--- src/rtl/prio_grant_sequencer_pkg.sv ---
// Shared types and constants for the priority grant sequencer.
// Codes are bit position + 1, so zero means "no request".
package prio_grant_sequencer_pkg;

    localparam int unsigned REQ_W = 12;
    localparam int unsigned ID_W  = 4;

    localparam logic [ID_W-1:0] NO_REQ = '0;

    typedef enum logic [1:0] {
        IDLE   = 2'd0,
        GRANT1 = 2'd1,
        GRANT2 = 2'd2
    } state_t;

endpackage

--- src/rtl/prio_grant_sequencer_enc.sv ---
// Combinational 12-to-4 highest-set-bit encoder.
// Returns bit position + 1, or NO_REQ for an all-zero vector.
module prio_enc_12_4
    import prio_grant_sequencer_pkg::*;
(
    input  logic [REQ_W-1:0] req_i,
    output logic [ID_W-1:0]  code_o
);

    // Ascending scan: the last set bit seen is the highest one.
    always_comb begin
        code_o = NO_REQ;
        for (int unsigned i = 0; i < REQ_W; i++) begin
            if (req_i[i]) begin
                code_o = ID_W'(i + 1);
            end
        end
    end

endmodule

--- src/rtl/prio_grant_sequencer.sv ---
// Captures a request vector and issues up to two prioritised grants
// (highest and next-highest set bit) over a valid/ready handshake.
module prio_grant_sequencer #(
    parameter int unsigned REQ_W = 12,
    parameter int unsigned CNT_W = 16
) (
    input  logic                                      i_clk,
    input  logic                                      i_reset,
    input  logic                                      i_valid,
    output logic                                      o_ready,
    input  logic [REQ_W-1:0]                          i_req,
    output logic                                      o_grant_valid,
    input  logic                                      i_grant_ready,
    output logic [prio_grant_sequencer_pkg::ID_W-1:0] o_grant_id,
    output logic                                      o_grant_last,
    output logic [7:0]                                o_empty_cnt,
    output logic [CNT_W-1:0]                          o_grant_cnt
);

    import prio_grant_sequencer_pkg::ID_W;
    import prio_grant_sequencer_pkg::NO_REQ;
    import prio_grant_sequencer_pkg::state_t;
    import prio_grant_sequencer_pkg::IDLE;
    import prio_grant_sequencer_pkg::GRANT1;
    import prio_grant_sequencer_pkg::GRANT2;

    state_t            state_q, state_d;
    logic [ID_W-1:0]   first_code, second_code;
    logic [ID_W-1:0]   first_q, second_q;
    logic [REQ_W-1:0]  req_masked;
    logic [7:0]        empty_cnt_q;
    logic [CNT_W-1:0]  grant_cnt_q;
    logic              capture;
    logic              accept;

    prio_enc_12_4 u_enc_first (
        .req_i  (i_req),
        .code_o (first_code)
    );

    // Clear the bit that won first place so the second encoder sees the runner-up.
    always_comb begin
        req_masked = '0;
        for (int unsigned i = 0; i < REQ_W; i++) begin
            req_masked[i] = i_req[i] && (first_code != ID_W'(i + 1));
        end
    end

    prio_enc_12_4 u_enc_second (
        .req_i  (req_masked),
        .code_o (second_code)
    );

    assign o_ready     = (state_q == IDLE);
    assign capture     = o_ready && i_valid;
    assign accept      = o_grant_valid && i_grant_ready;
    assign o_empty_cnt = empty_cnt_q;
    assign o_grant_cnt = grant_cnt_q;

    always_ff @(posedge i_clk or posedge i_reset) begin
        if (i_reset) begin
            state_q <= IDLE;
        end else begin
            state_q <= state_d;
        end
    end

    always_comb begin
        state_d = state_q;
        unique case (state_q)
            IDLE: begin
                if (capture && (first_code != NO_REQ)) begin
                    state_d = GRANT1;
                end
            end
            GRANT1: begin
                if (i_grant_ready) begin
                    state_d = (second_q == NO_REQ) ? IDLE : GRANT2;
                end
            end
            GRANT2: begin
                if (i_grant_ready) begin
                    state_d = IDLE;
                end
            end
            default: state_d = IDLE;
        endcase
    end

    always_comb begin
        o_grant_valid = 1'b0;
        o_grant_id    = NO_REQ;
        o_grant_last  = 1'b0;
        unique case (state_q)
            GRANT1: begin
                o_grant_valid = 1'b1;
                o_grant_id    = first_q;
                o_grant_last  = (second_q == NO_REQ);
            end
            GRANT2: begin
                o_grant_valid = 1'b1;
                o_grant_id    = second_q;
                o_grant_last  = 1'b1;
            end
            default: ;
        endcase
    end

    always_ff @(posedge i_clk or posedge i_reset) begin
        if (i_reset) begin
            first_q  <= NO_REQ;
            second_q <= NO_REQ;
        end else if (capture) begin
            first_q  <= first_code;
            second_q <= second_code;
        end
    end

    always_ff @(posedge i_clk or posedge i_reset) begin
        if (i_reset) begin
            empty_cnt_q <= '0;
        end else if (capture && (first_code == NO_REQ) && (empty_cnt_q != '1)) begin
            empty_cnt_q <= empty_cnt_q + 8'd1;
        end
    end

    always_ff @(posedge i_clk or posedge i_reset) begin
        if (i_reset) begin
            grant_cnt_q <= '0;
        end else if (accept) begin
            grant_cnt_q <= grant_cnt_q + 1'b1;
        end
    end

endmodule

--- config.mk ---
export PLATFORM = asap7
export DESIGN_NAME = prio_grant_sequencer
export DESIGN_NICKNAME = d
export VERILOG_FILES = /design/src/rtl/prio_grant_sequencer_pkg.sv /design/src/rtl/prio_grant_sequencer_enc.sv /design/src/rtl/prio_grant_sequencer.sv
export SDC_FILE = /design/constraint.sdc
export NUM_CORES = 1
export LEC_CHECK = 0
export ABC_AREA = 1
export BUFFER_PORTS_ARGS = -buffer_cell BUFx2_ASAP7_75t_R
export CAP_MARGIN = 25
export CORE_ASPECT_RATIO = 0.9
export CORE_MARGIN = 1
export CORE_UTILIZATION = 40
export CORNER = TC
export DETAILED_ROUTE_END_ITERATION = 10
export GPL_TIMING_DRIVEN = 1
export PLACE_DENSITY = 0.72
export SLEW_MARGIN = 10
export SYNTH_ARGS = -nofsm -noshare
export SYNTH_HDL_FRONTEND = slang
export SYNTH_SLANG_ARGS = --single-unit
--- constraint.sdc ---
# times in ps, capacitances in fF
create_clock -name i_clk -period 450 [get_ports i_clk]
set_input_delay 0 -clock i_clk [delete_from_list [all_inputs] [get_ports i_clk]]
set_output_delay 0 -clock i_clk [all_outputs]
set_load 1 [all_outputs]
* Word-level counts from Yosys, hierarchy flattened
Cells that the tools add are included. Widths: inputs -> output; s select.
Cells by class: add/subtract/negate cells 2, equal/unequal tests 18, multiplexer cells 32, reductions and logical operators 23
Operators by type and width (number):
- $mux 4 | 10
- $mux 3 | 8
- $ne 4x4->1 const B | 5
- $logic_and 1x1->1 | 17
- $add 16x1->16 const B | 1
- $mux 2 | 8
- $ne 4x3->1 const B | 4
- $add 8x1->8 const B | 1
- $logic_not 4->1 | 2
- $ne 4x2->1 const B | 2
- $ne 8x8->1 const B | 1
- $pmux 4 s2 | 1
- $pmux 2 s3 | 1
- $ne 2x2->1 const B | 2
- $ne 4x1->1 const B | 1
- $reduce_bool 4->1 | 1
- $mux 1 | 3
- $reduce_and 3->1 | 1
- $eq 2x1->1 const B | 1
- $eq 2x2->1 const B | 1
- $logic_not 2->1 | 1
- $ne 2x1->1 const B | 1
- $pmux 1 s2 | 1
- $reduce_or 2->1 | 1
Storage, ports and cells: register bits 34, output and inout bits 31, bits of input ports 16

* Longest topological paths before layout
Gate-level depths: netlist of run 1.
depth after elaboration 26, depth in mapped cells 14

* Hierarchy
From an unflattened synthesis of run 1, not the netlist that was laid out.
Unflattened totals: cells, all modules 276, area, all modules 35.240 µm²
Modules (own cells, without submodules):
- prio_grant_sequencer | cells each 224, area each 30.749 µm², times used 1, seq. area each 12.889 µm²
- prio_enc_12_4 | cells each 26, area each 2.245 µm², times used 2, seq. area each 0.000 µm²

* Least setup slack after synthesis of run 1
OpenSTA, ideal clock, no wires.
path kind register to register, start point register state_q[0], end point register grant_cnt_q[15] (netlist: o_grant_cnt[15]), cell stages (with the launch flop) 14, arrival time 325.2 ps, setup slack 100.2 ps, clock period less this slack 349.8 ps, library setup time 24.6 ps, data required time 425.4 ps, buffers on the path 0, cell sequence DFFASRHQNx1 > INVx1 > NAND2x1 > AO21x2 > INVx3 > NAND2x2 > NOR2x2 > AND3x4 > NAND2x2 > NOR2x2 > NAND2x2 > NOR2x2 > NAND2x2 > XOR2x1
On the way: word-level cells in the longest chain between the ends 4, elaborated cells on any way between the ends 5, those cells by class eq/ne (2); mux (1); reduce/logical (2)
Ends and longest elaborated chain:
- from (decl) | RTL line prio_grant_sequencer.sv:27 | state_t state_q, state_d;
- from (signal assigned) | RTL line prio_grant_sequencer.sv:64 | state_q <= state_d;
- $eq 2x2->1 or $eq 2x1->1 (tied branches) | RTL line prio_grant_sequencer.sv:94 | unique case (state_q)
- $reduce_or 2->1 (no line) *
- $mux 1 * | RTL line prio_grant_sequencer.sv:94
- $logic_and 1x1->1 * | RTL line prio_grant_sequencer.sv:56 | assign accept = o_grant_valid && i_grant_ready;
- to (signal assigned) | RTL line prio_grant_sequencer.sv:131 | grant_cnt_q <= grant_cnt_q + 1'b1;
- to (decl) | RTL line prio_grant_sequencer.sv:32 | logic [CNT_W-1:0] grant_cnt_q;
Mark *: on every way between the ends. The rest lies on a longest branch, timed or not. A chain may end at the register's enable or synchronous reset.

* Worst setup path after layout of run 1
Same ends and word-level chain as after synthesis.

==> impl_metrics.toml, run 1 <==
[run_status]
status = "finished, final reports clean"

[synth]
synth_area_per_cell_sq_um = 0.136
synth_area_leaders = "DFFASRHQNx1 (42%), XOR2x2 (9.0%), INVx1 (6.6%), NOR2x1 (5.8%), AO21x1 (4.3%)"
synth.most_common_cell = "INVx1"
synth_top_area_share_pct = 42.4
ys_ff_latch = 34
yosysWarnings = 1
synth_top_cell_by_area = "DFFASRHQNx1"
synth.distinct_cells = 29
synth-seq-area-share_pct = 42.4
syn_area_sq_um = 30.4
syn_inst = 223
synth_commonest_cells = "INVx1 (46), DFFASRHQNx1 (34), NOR2x1 (20)"
synthArstFlopShare_pct = 100
synth_top_flop_cell = "DFFASRHQNx1"

[die]
fp.dieArea_sq_um = 115
ios = 47
rows = 30
fp.dieW_um = 11.2
start_util_pct = 41.1
core_sq_um = 73.9
die_h_um = 10.3

[final_layout]
syn_to_final_growth_pct = 27.2
fin_area_sq_um = 38.6
fin_nets = 336
num-fill-cells = 400
n_antenna_cell = 0
drive_gt1_share_pct = 37.4

[drt]
wl_per_cell_um = 1.27
dr.pass1.iters = 3
wirelength_um = 485
drtAntennaViolNets = 0
drtIter0Drc = 43
num_vias = 1991
viasPerCell = 5.23
drc = 0

[power_and_ir_drop]
ir_drop_mv = 2.40
p_leak_nw = 28.5
p_per_area_mw_per_mm2 = 8470

[setup_path]
cp_num_cells = 13
cpMaxStageDelayCell = "DFFASRHQNx1"
worst_ep_arrival_time_ps = 400
cp.buffers_inverters = 2
critPathRequiredTime_ps = 484
cp_top_family = "simple AND/OR/NAND/NOR gates"
crit_chain = "INVx1 > NAND2x1 > AO21x2 > INVx3 > NAND2x2 > NOR2x2 > AND3x4 > NAND2x2 > NOR2x2 > NAND2x2 > NOR2x2 > NAND2x2 > XOR2x1"
cp_common_cell = "NAND2x2"
cp_max_fo = 8
reg2reg_depth = 13
criticalPathCategory = "reg2reg"
end_kind = "flop"
start_kind = "flop"
r2r-start = "state_q[0]"
slowest_delay_ps = 73
crit_start = "state_q[0]"

[timing]
grt_setup_unrepaired = "no"
fin_skew_ps = 4.55
whs_ps = 4.28
finalHoldViolations = 0
fin_tns_setup_ps = 0
clock.fmax_mhz = 2730
maxSlewViolCount = 0
finalWorstSetupSlack_ps = 84.3
timing.final.crit_share_pct = 81.3
layout_min_cycle_time_ps = 366
worst-slew-pin-transition_ps = 99.9
setup_violations = 0
relSlewSlack_pct = 68.8

[clock_tree]
cts-resized-gates = 0
cts_num_sinks = 34
cts_max_path_buffers = 2
clock_latency_ps = 51
path_clk_slew_ps = 30
root_buffer = "BUFx2"
cts_tree = "done"
numCtsBuffers = 5
h-tree-depth = 2

[placement]
place.gp.congestion = 0.519
dp_hpwl_um = 410
dp_slack_ps = 83.5
port_buffers = 46
dpl_cell_area_sq_um = 36.9

[grt]
grt_pass1_vias = 1946
grt_pass1_wl_um = 821
gr-total-overflow = 0
grt_start_max_net_pins = 35
grt.total_usage_pct = 5.47

[worst_hold_path]
hp-class = "in2reg"
hold_start = "i_grant_ready"
min_path_cells = 5

[run]
max_cap_viol_count = 0
[metal layers]
layer | wire, um | up-vias | global-route usage [%]
M7 | 0 | - | 0
M6 | 0 | 0 | 0
M5 | 18 | 0 | 2.74
M4 | 47 | 23 | 2.01
M3 | 235 | 83 | 10.3
M2 | 184 | 1041 | 11.8
M1 | - | 844 | -
[timing repair]
item                      in CTS  in global routing
hold endpoints to repair      40                  0
hold buffers                  12                  0
setup buffers                  0                  0
[registers in the layout (all words and copies together), names as in the netlist]
signal,flops
state_q,2
o_empty_cnt,8
second_q,4
first_q,4
o_grant_cnt,16
[area by class of cell]
type / count / area (sq um) / area share [%]
inverter: 53 / 2.43 / 6.30
clock buffer: 8 / 0.889 / 2.30
multi-input combinational: 133 / 14.9 / 38.5
tie: 34 / 1.49 / 3.85
sequential: 34 / 12.9 / 33.4
tap: 60 / 1.75 / 4.53
timing repair buffer: 59 / 4.32 / 11.2
[metrics by stage]
step | instances | util (%) | total power [W]
global placement | 361 | 49.9 | 0.000263
CTS | 381 | 52.3 | 0.000330
global route | 381 | 52.3 | 0.000340
floorplan | 256 | - | 0.000228
detailed placement | 361 | 49.9 | 0.000265
finish | 381 | 52.3 | 0.000327
[tightest hold or removal path, delay by kind of cell]
family,cells,cell delay (ps)
buffers and inverters,4,65
AOI/OAI and AO/OA,1,9
[cell families after synthesis]
group,synth area share (%)
AOI/OAI and AO/OA,17.3
other,0.144
xor gates and xnor gates,9.55
buffers and inverters,8.49
and+or+nand+nor,22.1
DFF,42.4
[cells in the final DEF, fill, tap and decap left out, types with 3 or more instances in the layout]
cell type | synthesis | final
DFFASRHQNx1 | 34 | 34
BUFx2 | 2 | 63
INVx2 | 6 | 6
OAI21x1 | 9 | 9
BUFx8 | 0 | 3
NOR2x1 | 20 | 20
NAND2x2 | 4 | 4
OAI22x1 | 4 | 4
OA21x2 | 5 | 5
TIEHIx1 | 1 | 34
AND2x2 | 12 | 12
AO21x1 | 15 | 15
NOR2x2 | 5 | 5
NAND2x1 | 13 | 13
XOR2x2 | 17 | 17
INVx1 | 46 | 46
AOI21x1 | 11 | 11
OR3x1 | 3 | 3
[worst paths after layout]
kind / slack [ps] / end
worst max-delay path: 84 / o_grant_cnt[15]
worst min-delay path: 4 / state_q[1]
worst max register to register: 84 / o_grant_cnt[15]
worst min register to register: 56 / o_empty_cnt[6]
max in group asynchronous: 406 / o_empty_cnt[2]
min in group asynchronous: 12 / o_empty_cnt[5]
[power by group]
part / switching (W) / total, W / internal [W]
sequential: 0.0000219 / 0.000130 / 0.000109
combinational: 0.0000670 / 0.000135 / 0.0000680
clock: 0.0000283 / 0.0000618 / 0.0000334
total: 0.000117 / 0.000327 / 0.000210
No activity file was read; power rests on OpenSTA's default activity.
==> run 2: changes to the inputs <==
--- a/config.mk
+++ b/config.mk
@@ -14,7 +14,7 @@
 export CORNER = TC
 export DETAILED_ROUTE_END_ITERATION = 10
 export GPL_TIMING_DRIVEN = 1
-export PLACE_DENSITY = 0.72
+export PLACE_DENSITY = 0.75
 export SLEW_MARGIN = 10
 export SYNTH_ARGS = -nofsm -noshare
 export SYNTH_HDL_FRONTEND = slang
==> constraint.sdc (replaced) <==
# times in ps, capacitances in fF
create_clock -name i_clk -period 300 [get_ports i_clk]
set_input_delay 0 -clock i_clk [delete_from_list [all_inputs] [get_ports i_clk]]
set_output_delay 0 -clock i_clk [all_outputs]
set_load 1 [all_outputs]
==> run 2 against run 1 <==
  * The run now ends with setup timing unresolved
  * First-iteration DRC count decreased by 7.0%
  * Utilization increased by 4.7 points
  * Die area unchanged
  * Critical path type unchanged
  * Largest cell class unchanged
==> impl_metrics.toml, run 2 (synthesis gave the netlist of run 1 again) <==
[drt]
wl_per_cell_um = 1.27
viasPerCell = 5.24
wirelength_um = 535
drc = 0
wl_m4_um = 48
drtIter0Drc = 40
dr.pass1.iters = 2
num_vias = 2202
drtAntennaViolNets = 0
m3_length_um = 278
wl_m2_um = 192

[power_and_ir_drop]
ir_drop_mv = 4.17
p_per_area_mw_per_mm2 = 13500
p_leak_nw = 34.5

[grt]
grt.total_usage_pct = 6.03
grt_start_max_net_pins = 19
grt_pass1_wl_um = 926
grt_pass1_vias = 2253
gr-total-overflow = 0

[run_status]
status = "complete, but fails checks"
violations = "setup timing"

[final_layout]
drive_gt1_share_pct = 45.0
largest_reg_flops = 16
syn_to_final_growth_pct = 38.5
n_antenna_cell = 0
fin_nets = 375
final_cell_mix = "BUFx2 (66), INVx1 (45), BUFx3 (38)"
layout_commonest_cell = "BUFx2"
fin_util_pct = 56.9

[clock_tree]
h-tree-depth = 2
cts_tree = "done"
clock_latency_ps = 51
numCtsBuffers = 5
cts_num_sinks = 34
root_buffer = "BUFx2"
path_clk_slew_ps = 31
cts_max_path_buffers = 2

[timing]
fin_skew_ps = 4.56
setup_violations = 4
finalWorstSetupSlack_ps = -15.8
finalHoldViolations = 0
relSlewSlack_pct = 53.7
grt_setup_unrepaired = "yes"
worst-slew-pin-transition_ps = 148
maxSlewViolCount = 0
timing.final.crit_share_pct = 105
layout_min_cycle_time_ps = 316
clock.fmax_mhz = 3170
whs_ps = 5.06

[setup_path]
critPathRequiredTime_ps = 333
cp_max_fo = 3
worst_ep_arrival_time_ps = 349
start_kind = "flop"
criticalPathCategory = "reg2reg"
end_kind = "flop"

[worst_hold_path]
hp-class = "in2reg"

[run]
max_cap_viol_count = 0

[die]
fp.dieArea_sq_um = 115
rows = 30
die_h_um = 10.3
fp.dieW_um = 11.2
start_util_pct = 41.1
core_sq_um = 73.9
ios = 47

[placement]
place.gp.congestion = 0.516
port_buffers = 46
dp_hpwl_um = 449
[run 2: cell count changes in the layout (fill, tap and decap cells not counted), sizes merged]
cell,delta
BUF,+39
[run 2: per-stage QoR]
step                power [W]  worst slack [ps]  area, sq um  TNS (ps)  instances
global placement     0.000441             -13.1         39.6     -23.7        391
finish               0.000567             -15.8         42.1     -36.9        420
floorplan            0.000347             -48.0         31.9      -146        256
CTS                  0.000537             -16.4         41.5     -43.4        413
global route         0.000590             -27.3         42.1     -95.6        420
detailed placement   0.000443             -21.7         39.6     -45.8        391
[run 2: power by group]
part / switching [W] / internal (W)
Sequential: 0.0000292 / 0.000170
Combinational: 0.000128 / 0.000152
Clock: 0.0000424 / 0.0000451
[run 2: layout make-up]
type / count / area, sq um
Tap cell: 60 / 1.75
Multi-Input combinational cell: 133 / 15.0
Sequential cell: 34 / 12.9
Clock buffer: 8 / 0.816
Timing Repair Buffer: 98 / 7.70
Fill cell: 417 / 31.8
Tie cell: 34 / 1.49
Inverter: 53 / 2.45
[run 2: worst max-delay path: stages, from the launching register on]
cell and delay (ps):
DFFASRHQNx1 71, BUFx3 27, NAND2x2 10, AO21x2 26, INVx3 9, NAND2x2 13, NOR2x2 12, AND3x4 29
NAND2x2 14, NOR2x2 15, NAND2x2 18, NOR2x2 16, NAND2x2 15, XOR2x1 21
[run 2: final timing paths]
path                                   endpoint           start  slack [ps]  depth (start not counted)
worst max-delay path            o_grant_cnt[15]      state_q[1]         -16                         13
worst min-delay path                second_q[1]        i_req[7]           5                          5
worst max register to register  o_grant_cnt[15]      state_q[1]         -16                         13
worst min register to register   o_empty_cnt[6]  o_empty_cnt[6]          58                          1
max in group asynchronous        o_grant_cnt[2]         i_reset         193                          5
min in group asynchronous        o_empty_cnt[4]         i_reset          13                          4
[run 2: routing by layer]
layer,vias up,share of wire [%],GRT usage [%]
M4,24,9.0,2.75
M3,91,52,12.6
M1,923,-,-
M5,0,2.8,1.85
M6,0,0,0
M7,-,0,0
M2,1164,36,12.1
[run 2: what timing repair did]
item,4_1_cts,5_1_grt
endpoints found under the hold margin,22,2
pin swaps,2,4
gates resized for setup,0,1
setup buffers,2,6
endpoints found under the setup margin,5,7
hold buffers,12,2
==> run 3: changes to the inputs <==
--- a/config.mk
+++ b/config.mk
@@ -14,7 +14,7 @@
 export CORNER = TC
 export DETAILED_ROUTE_END_ITERATION = 10
 export GPL_TIMING_DRIVEN = 1
-export PLACE_DENSITY = 0.75
+export PLACE_DENSITY = 0.72
 export SLEW_MARGIN = 10
 export SYNTH_ARGS = -nofsm -noshare
 export SYNTH_HDL_FRONTEND = slang
==> constraint.sdc (replaced) <==
# times in ps, capacitances in fF
create_clock -name i_clk -period 362 [get_ports i_clk]
set_input_delay 0 -clock i_clk [delete_from_list [all_inputs] [get_ports i_clk]]
set_output_delay 0 -clock i_clk [all_outputs]
set_load 1 [all_outputs]
==> run 3 against run 2 <==
  * Register-to-register slack better by 39 ps
  * Global-route usage is 0.47 points lower
  * Cell count fell by 8.3%
  * Final area decreased by 8.0%
  * Hold slack improved by 1.1 ps
  * Sequential share of layout area grew 2.7 points
  * Largest power group unchanged
  * Setup slack better by 39 ps
  * The flow now finishes without violations
  * Sequential power decreased by 20%
==> impl_metrics.toml, run 3 (synthesis gave the netlist of run 1 again) <==
[placement]
placed_cells = 366
dp_hpwl_um = 411
place.gp.congestion = 0.513
port_buffers = 46
dp_slack_ps = 23.9

[clock_tree]
cts-resized-gates = 0
clock_latency_ps = 50
numCtsBuffers = 5
h-tree-depth = 2
root_buffer = "BUFx2"
cts_tree = "done"
postCtsSetupBuffers = 0
path_clk_slew_ps = 29
cts_max_path_buffers = 2
cts_num_sinks = 34

[setup_path]
slowest_delay_ps = 74
end_kind = "flop"
start_kind = "flop"
crit_chain = "OR4x1 > INVx1 > AND4x1 > NAND2x2 > NOR2x2 > AND3x4 > NAND2x2 > NOR2x2 > NAND2x2 > NOR2x2 > NAND2x2 > XOR2x1"
cp.buffers_inverters = 1
cp_common_cell = "NAND2x2"
critPathRequiredTime_ps = 394
cpMaxStageDelayCell = "DFFASRHQNx1"
cp_top_family = "simple AND/OR/NAND/NOR gates"
criticalPathCategory = "reg2reg"
cp_max_fo = 3
worst_ep_arrival_time_ps = 371

[grt]
gr-total-overflow = 0
grt_pass1_wl_um = 840
grt.total_usage_pct = 5.56
grt_start_max_net_pins = 35
grt_pass1_vias = 1992

[final_layout]
final_cells = 385
final_cell_mix = "BUFx2 (65), INVx1 (46), DFFASRHQNx1 (34), TIEHIx1 (34), NOR2x1 (20)"
fin_nets = 341
drive_gt1_share_pct = 38.2
n_antenna_cell = 0
layout_commonest_cell = "BUFx2"
largest_reg_flops = 16
syn_to_final_growth_pct = 27.4
multi_input_area_sq_um = 14.9
seq_area_sq_um = 12.9
num-fill-cells = 409

[die]
fp.dieArea_sq_um = 115
rows = 30
core_sq_um = 73.9
die_h_um = 10.3
ios = 47
fp.dieW_um = 11.2
start_util_pct = 41.1

[drt]
viasPerCell = 5.28
highest_layer = "M5"
dr.pass1.iters = 4
m3_length_um = 235
wl_per_cell_um = 1.28
drtAntennaViolNets = 0
wl_m4_um = 39
wl_m2_um = 199
wirelength_um = 493
num_vias = 2032
drc = 0
drtIter0Drc = 41

[timing]
fin_skew_ps = 3.76
fin_tns_setup_ps = 0
finalHoldViolations = 0
finalWorstSetupSlack_ps = 23.6
maxSlewViolCount = 0
relSlewSlack_pct = 69.8
worst-slew-pin-transition_ps = 96.7
layout_min_cycle_time_ps = 338
setup_violations = 0
clock.fmax_mhz = 2960
timing.final.crit_share_pct = 93.5
grt_setup_unrepaired = "no"

[run]
max_cap_viol_count = 0

[power_and_ir_drop]
p_leak_nw = 28.6
ir_drop_mv = 2.95
p_total_w = 0.000394
p_per_area_mw_per_mm2 = 10200

[run_status]
status = "finished, final reports clean"

[worst_hold_path]
hp-class = "in2reg"
-- run 3: worst reg2reg max path, stage by stage (launching register included) --
cell and delay (ps):
DFFASRHQNx1 74, OR4x1 51, INVx1 13, AND4x1 36, NAND2x2 16, NOR2x2 16, AND3x4 33, NAND2x2 13
NOR2x2 15, NAND2x2 14, NOR2x2 15, NAND2x2 11, XOR2x1 13
-- run 3: timing repair --
action | CTS | global route
hold buffers | 12 | 0
hold endpoints to repair | 40 | 0
setup endpoints to repair | 0 | 0
-- run 3: area by class of cell --
type,count,area share [%]
Tap cell,60,4.52
Inverter,53,6.29
Clock buffer,7,1.32
Timing Repair Buffer,64,12.3
Sequential cell,34,33.3
Multi-Input combinational cell,133,38.4
Tie cell,34,3.84
-- run 3: power by group --
| group | switching (W) | total (W) | internal (W) | leakage [nW] |
|---|---|---|---|---|
| clock | 0.0000336 | 0.0000531 | 0.0000195 | 0.477 |
| combinational | 0.0000884 | 0.000182 | 0.0000936 | 22.1 |
| sequential | 0.0000240 | 0.000159 | 0.000135 | 6.01 |
-- run 3: layer usage --
metal  GRT usage, %  vias to the layer above
M6                0                        0
M2             11.9                     1085
M1                -                      852
M7                0                        -
M5             2.25                        0
M4             2.26                       24
M3             10.8                       71
-- run 3: path summary, 6_finish.rpt --
| kind | slack [ps] | cells after the start | to | from |
|---|---|---|---|---|
| min in group asynchronous | 15 | 5 | o_empty_cnt[5] | i_reset |
| min | 6 | 4 | state_q[0] | i_valid |
| max in group asynchronous | 319 | 5 | o_empty_cnt[4] | i_reset |
| min reg2reg | 57 | 1 | o_empty_cnt[6] | o_empty_cnt[6] |
| max reg2reg | 24 | 12 | o_grant_cnt[15] | o_grant_cnt[3] |
| max | 24 | 12 | o_grant_cnt[15] | o_grant_cnt[3] |
-- run 3: per-stage QoR --
| stage | instance area, sq um | util, % | hold WS (ps) |
|---|---|---|---|
| 2_1_floorplan | 31.8 | - | -3.63 |
| 5_1_grt | 38.7 | 52.3 | 3.69 |
| 3_5_place_dp | 37.3 | 50.5 | 15.9 |
| 4_1_cts | 38.7 | 52.3 | 3.75 |
| 3_3_place_gp | 37.3 | 50.5 | 16.5 |
| 6_report | 38.7 | 52.3 | 6.17 |
